`config.mk`:
```
export PLATFORM = ihp-sg13g2
export DESIGN_NAME = contador
export DESIGN_NICKNAME = d
export VERILOG_FILES = /design/src/rtl/contador.sv
export SDC_FILE = /design/constraint.sdc
export NUM_CORES = 1
export LEC_CHECK = 0
export BUFFER_PORTS_ARGS = -buffer_cell sg13g2_buf_2
export CORE_MARGIN = 22
export CORE_UTILIZATION = 30
export CTS_CLUSTER_SIZE = 4
export DETAILED_ROUTE_END_ITERATION = 8
export PLACE_DENSITY_LB_ADDON = 0.3
export SETUP_SLACK_MARGIN = 0.05
export SLEW_MARGIN = 40
export SYNTH_ARGS = -nofsm -noshare
export SYNTH_HDL_FRONTEND = slang
export SYNTH_SLANG_ARGS = --single-unit
export TNS_END_PERCENT = 30
```
`constraint.sdc`:
```
create_clock -name clk -period 3.29 [get_ports clk]
set_clock_uncertainty 0.1 [all_clocks]
set_input_delay 0.4935 -clock clk [delete_from_list [all_inputs] [get_ports clk]]
set_output_delay 0.4935 -clock clk [all_outputs]
set_load 0.1 [all_outputs]
```
`src/rtl/contador.sv`:
```
// Free-running up-counter with synchronous active-high reset.
// Wraps to RESET_VAL once the next increment would pass MAX_VAL.
module contador #(
    parameter int unsigned     WIDTH     = 16,
    parameter longint unsigned STEP      = 1,
    parameter longint unsigned RESET_VAL = 0,
    parameter longint unsigned MAX_VAL   = (64'd1 << WIDTH) - 64'd1
) (
    input  logic             clk,
    input  logic             rst,
    output logic [WIDTH-1:0] count
);

    if (WIDTH < 1 || WIDTH > 63) begin : g_bad_width
        $error("contador: WIDTH must be in 1..63");
    end
    if (STEP < 1 || STEP >= (64'd1 << WIDTH)) begin : g_bad_step
        $error("contador: STEP must satisfy 1 <= STEP < 2**WIDTH");
    end
    if (MAX_VAL >= (64'd1 << WIDTH)) begin : g_bad_max
        $error("contador: MAX_VAL must be below 2**WIDTH");
    end
    if (RESET_VAL > MAX_VAL) begin : g_bad_reset
        $error("contador: RESET_VAL must not exceed MAX_VAL");
    end

    localparam logic [WIDTH:0]   STEP_X  = (WIDTH+1)'(STEP);
    localparam logic [WIDTH:0]   MAX_X   = (WIDTH+1)'(MAX_VAL);
    localparam logic [WIDTH-1:0] RESET_X = WIDTH'(RESET_VAL);

    logic [WIDTH-1:0] count_q;
    logic [WIDTH-1:0] count_d;
    logic [WIDTH:0]   sum;

    // One extra bit on the sum so a carry out of WIDTH bits still counts as past MAX_VAL.
    always_comb begin
        sum     = {1'b0, count_q} + STEP_X;
        count_d = sum[WIDTH-1:0];
        if (sum > MAX_X) begin
            count_d = RESET_X;
        end
    end

    always_ff @(posedge clk) begin
        if (rst) begin
            count_q <= RESET_X;
        end else begin
            count_q <= count_d;
        end
    end

    assign count = count_q;

endmodule

```
==> impl_metrics.tcl, run 1 <==
set metrics [dict create \
    io_pins 18 \
    synthCells 89 \
    wl_metal3_um 1280 \
    well_tap_count 0 \
    maxClockFrequency_mhz 752 \
    postRouteWirelength_um 2820 \
    dr.pass1.iters 4 \
    grt_pass1_vias 726 \
    largest_register_ffs 16 \
    ctsResizeCount 0 \
    setup_viol 0 \
    cts_sinks 16 \
    cp_data_arrival_time_ps 1300 \
    wl_metal2_um 1500 \
    worst_slack_ps 1960 \
    core.rowCount 18 \
    fin_nets 131 \
    path_clk_slew_ps 40 \
    cp_data_required_time_ps 3260 \
    cts_tree "done" \
    status "finished, final reports clean" \
    ctsRootBufferMaster "buf_4" \
    gp_congestion 0.520 \
    syn_avg_cell_area_um2 17.5 \
    wire_per_inst_um 22.2 \
    fp.dieArea_um2 13500 \
    die_w_um 116 \
    switching_share_pct 16.5 \
    cpMaxStageDelayCell "nand4_1" \
    synth_area_um2 1560 \
    num_vias 725 \
    drv_cap 0 \
    p_switching_mw 0.0647 \
    layout_common_cells "17 x buf_2, 16 x dfrbpq_1, 16 x tiehi" \
    rsz0062_at_grt "false" \
    crit_fanout 7 \
    antenna_found_initial 0 \
    drv_slew 0 \
    wl_metal4_um 34 \
    tns_ps 0 \
    ys_types 20 \
    final_common_cell "buf_2" \
    tightest_slew_ps 356 \
    htree_levels 2 \
    place_hpwl_um 2210 \
    diodes 0 \
    drt-initial-drc-count 45 \
    critPathLaunchType "flop" \
    intPower_mw 0.326 \
    crit_type "reg -> reg" \
    cts-hold-fix-buffers 0 \
    drc 0 \
    yosysSeqAreaShare_pct 50.3 \
    postCtsSetupRepairBufs 0 \
    finalCritPeriodShare_pct 40.4 \
    pwr-share-clk_pct 25.7 \
    dp_slack_ps 1950 \
    vias_per_cell 5.71 \
    ys_ff_latch 16 \
    grt_max_degree 9 \
    power_frac_comb_pct 5.6 \
    p_leak_nw 192 \
    hold_class "reg -> reg" \
    period_needed_ps 1330 \
    ir_drop_uv 728 \
    io_buffer_count 17 \
    yosys_warnings 1 \
    start_util_pct 32.0 \
    clock_path_buffers 2 \
    ant_nets 0 \
    overflow 0 \
    numCtsBuffers 5 \
    seqPwrFrac_pct 68.8 \
    die_y_um 116 \
    areaGrowthSynthToFinish_pct 21.0 \
    p_per_area_nw_per_um2 208 \
    drv_fanout 0 \
    cp_slowest_stage_delay_ps 260 \
    timing.slew.headroom_pct 85.8 \
    clkLatencyLatePin_ps 180 \
    hold_viol 0 \
    end_kind "flop" \
    path_cells "nand4_1 > buf_1 > nor4_1 > mux2_1" \
    drive_above_1_share_pct 18.1 \
    grt_first_pass_wirelength_um 4530 \
    grtUsageTotal_pct 3.20 \
    core_region_area_um2 4870 \
    fin_util_pct 38.7 \
]
metrics by stage:
step           hold WS, ps  cells  area, µm²  power (mW)
2_1_floorplan          493    104       1670       0.288
3_3_place_gp           219    122       1810       0.292
3_5_place_dp           244    122       1810       0.293
4_1_cts                255    127       1890       0.394
5_1_grt                281    127       1890       0.406
6_report               252    127       1890       0.391
final cells by class:
| type | instances | area (µm²) |
|---|---|---|
| fill | 320 | 2980 |
| sequential | 16 | 784 |
| multi-input combinational | 63 | 693 |
| timing repair buffer | 23 | 198 |
| tie | 16 | 116 |
| clock buffer | 5 | 72.6 |
| inverter | 4 | 21.8 |
synthesized netlist by cell type, drive strengths merged:
cell	n	area share, %
xnor2	2	1.9
nor3	8	4.7
nor2	11	5.1
nand2	4	1.9
buf	5	3.4
or3	4	3.3
nor2b	5	2.9
mux2	7	8.1
nand3	3	1.7
dfrbpq	16	50
tiehi	1	0.47
a221oi	4	3.7
o21ai	4	2.3
nor4	5	4.2
inv	4	1.4
nand4	4	2.8
xor2	2	1.9
power groups by stage:
stage          Combinational [mW]  Clock (mW)  Sequential, mW
3_3_place_gp               0.0213           0           0.271
2_1_floorplan             0.00672           0           0.281
3_5_place_dp               0.0216           0           0.272
6_report                   0.0218       0.100           0.269
4_1_cts                    0.0217       0.103           0.269
5_1_grt                    0.0234       0.113           0.269
layer usage:
layer	vias up	global-route usage, %	share of wire (%)
Metal5	-	0	0
Metal4	0	0	1.2
Metal3	14	5.02	46
Metal2	315	8.19	53
Metal1	396	-	-
worst max-delay path, delay by kind of cell, from the launching register on:
kind | cells | cell delay [ps]
buf+inv | 1 | 190
flops | 1 | 230
mux | 1 | 210
simple gates | 2 | 480
final timing paths:
path / startpoint / end / slack [ps] / cells after the start
max: count[1] / count[13] / 1960 / 4
min: count[7] / count[7] / 250 / 2
min reg2reg: count[7] / count[7] / 250 / 2
max reg2reg: count[1] / count[13] / 1960 / 4
logic make-up (layout without fill, tap and decap cells):
| group | after synthesis | count (layout) | share of synthesized area [%] |
|---|---|---|---|
| AO/OA/AOI/OAI | 8 | 8 | 6.05 |
| XOR/XNOR | 4 | 4 | 3.73 |
| buffers and inverters | 9 | 32 | 4.77 |
| flip-flops | 16 | 16 | 50.3 |
| multiplexers | 7 | 7 | 8.15 |
| other | 1 | 16 | 0.466 |
| AND/OR/NAND/NOR | 44 | 44 | 26.5 |
Power figures use the tool's default switching activity.
==> run 2: changes to the inputs <==
==> constraint.sdc (replaced) <==
create_clock -name clk -period 1.4 [get_ports clk]
set_clock_uncertainty 0.1 [all_clocks]
set_input_delay 0.21 -clock clk [delete_from_list [all_inputs] [get_ports clk]]
set_output_delay 0.21 -clock clk [all_outputs]
set_load 0.1 [all_outputs]
==> impl_metrics.tcl, run 2 (synthesis gave the netlist of run 1 again) <==
set metrics [dict create \
    layout_common_cells "17 x buf_2, 16 x tiehi, 12 x buf_1, 12 x dfrbpq_2, 11 x nor2_1" \
    cpMaxStageDelayCell "dfrbpq_2" \
    die_y_um 116 \
    tightest_slew_ps 319 \
    postCtsSetupRepairBufs 0 \
    core_region_area_um2 4870 \
    largest_register_ffs 16 \
    cts_sinks 16 \
    setup_viol 0 \
    cp_data_arrival_time_ps 1160 \
    htree_levels 2 \
    path_cells "nand4_1 > buf_1 > buf_1 > or3_1 > a221oi_1" \
    ctsRootBufferMaster "buf_4" \
    path_clk_slew_ps 40 \
    overflow 0 \
    ctsResizeCount 0 \
    postRouteWirelength_um 2640 \
    gp_congestion 0.485 \
    drive_above_1_share_pct 26.3 \
    ir_drop_uv 3170 \
    numCtsBuffers 5 \
    rsz0062_at_grt "false" \
    cts-hold-fix-buffers 0 \
    worst_slack_ps 179 \
    antenna_found_initial 0 \
    clock_path_buffers 2 \
    num_vias 712 \
    crit_type "reg -> reg" \
    maxClockFrequency_mhz 819 \
    grt_pass1_vias 718 \
    finalCritPeriodShare_pct 87.2 \
    drv_cap 0 \
    crit_fanout 8 \
    cp_data_required_time_ps 1340 \
    period_needed_ps 1220 \
    dr.pass1.iters 4 \
    cp_slowest_stage_delay_ps 210 \
    grtUsageTotal_pct 3.00 \
    core.rowCount 18 \
    grt_max_degree 9 \
    hold_viol 0 \
    clkLatencyLatePin_ps 180 \
    die_w_um 116 \
    crit_top_cell "buf_1" \
    p_per_area_nw_per_um2 480 \
    final_common_cell "buf_2" \
    cts_tree "done" \
    hold_class "in -> reg" \
    place_hpwl_um 2090 \
    ant_nets 0 \
    drv_slew 0 \
    start_util_pct 32.0 \
    io_buffer_count 17 \
    drt-initial-drc-count 37 \
    drc 0 \
    drv_fanout 0 \
    dp_slack_ps 169 \
    wire_per_inst_um 19.9 \
    status "finished, final reports clean" \
    io_pins 18 \
    vias_per_cell 5.35 \
    timing.slew.headroom_pct 87.3 \
    grt_first_pass_wirelength_um 4360 \
    well_tap_count 0 \
    diodes 0 \
    end_kind "flop" \
    fin_nets 135 \
    tns_ps 0 \
    areaGrowthSynthToFinish_pct 25.1 \
    p_leak_nw 185 \
    fp.dieArea_um2 13500 \
    critPathLaunchType "flop" \
]
## run 2: cell types whose count changed in the layout (fill, tap and decap cells not counted), sizes merged
cell / previous run / this run
buf: 28 / 34
## run 2: worst max-delay path, delay by kind of cell (launching register included)
kind            cells  cell delay [ps]
buf+inv             2              320
simple gates        2              310
flops               1              210
compound gates      1              130
## run 2: cell type report
class / count / area [µm²]
timing repair buffer: 27 / 227
sequential: 16 / 806
clock buffer: 7 / 87.1
fill: 326 / 2920
multi-input combinational: 63 / 693
inverter: 4 / 21.8
tie: 16 / 116
## run 2: path summary, 6_finish.rpt
| check | start | to | slack [ps] | cells past startpoint |
|---|---|---|---|---|
| setup / recovery | count[1] | count[6] | 180 | 5 |
| hold / removal | rst | count[11] | 190 | 3 |
| setup reg to reg | count[1] | count[6] | 180 | 5 |
| hold reg to reg | count[0] | count[0] | 200 | 1 |
## run 2: report_power, final
part | switching (mW) | internal [mW]
clock network | 0.105 | 0.147
registers | 0.00568 | 0.629
logic | 0.0392 | 0.0106
total | 0.150 | 0.787
## run 2: routing by layer
layer / vias to the layer above / global-route usage (%) / wire, µm
Metal5: - / 0 / 0
Metal1: 403 / - / -
Metal2: 307 / 8.15 / 1570
Metal4: 0 / 0 / 8
Metal3: 2 / 4.35 / 1060
## run 2: through the flow
step | power (mW) | cells | area (µm²) | utilization [%] | hold slack [ps]
after global placement | 0.691 | 126 | 1860 | 38.3 | 181
after detailed placement | 0.692 | 126 | 1860 | 38.3 | 197
after CTS | 0.949 | 133 | 1950 | 40.1 | 183
final | 0.937 | 133 | 1950 | 40.1 | 188
after global routing | 0.972 | 133 | 1950 | 40.1 | 187
after floorplan | 0.680 | 104 | 1690 | - | 267
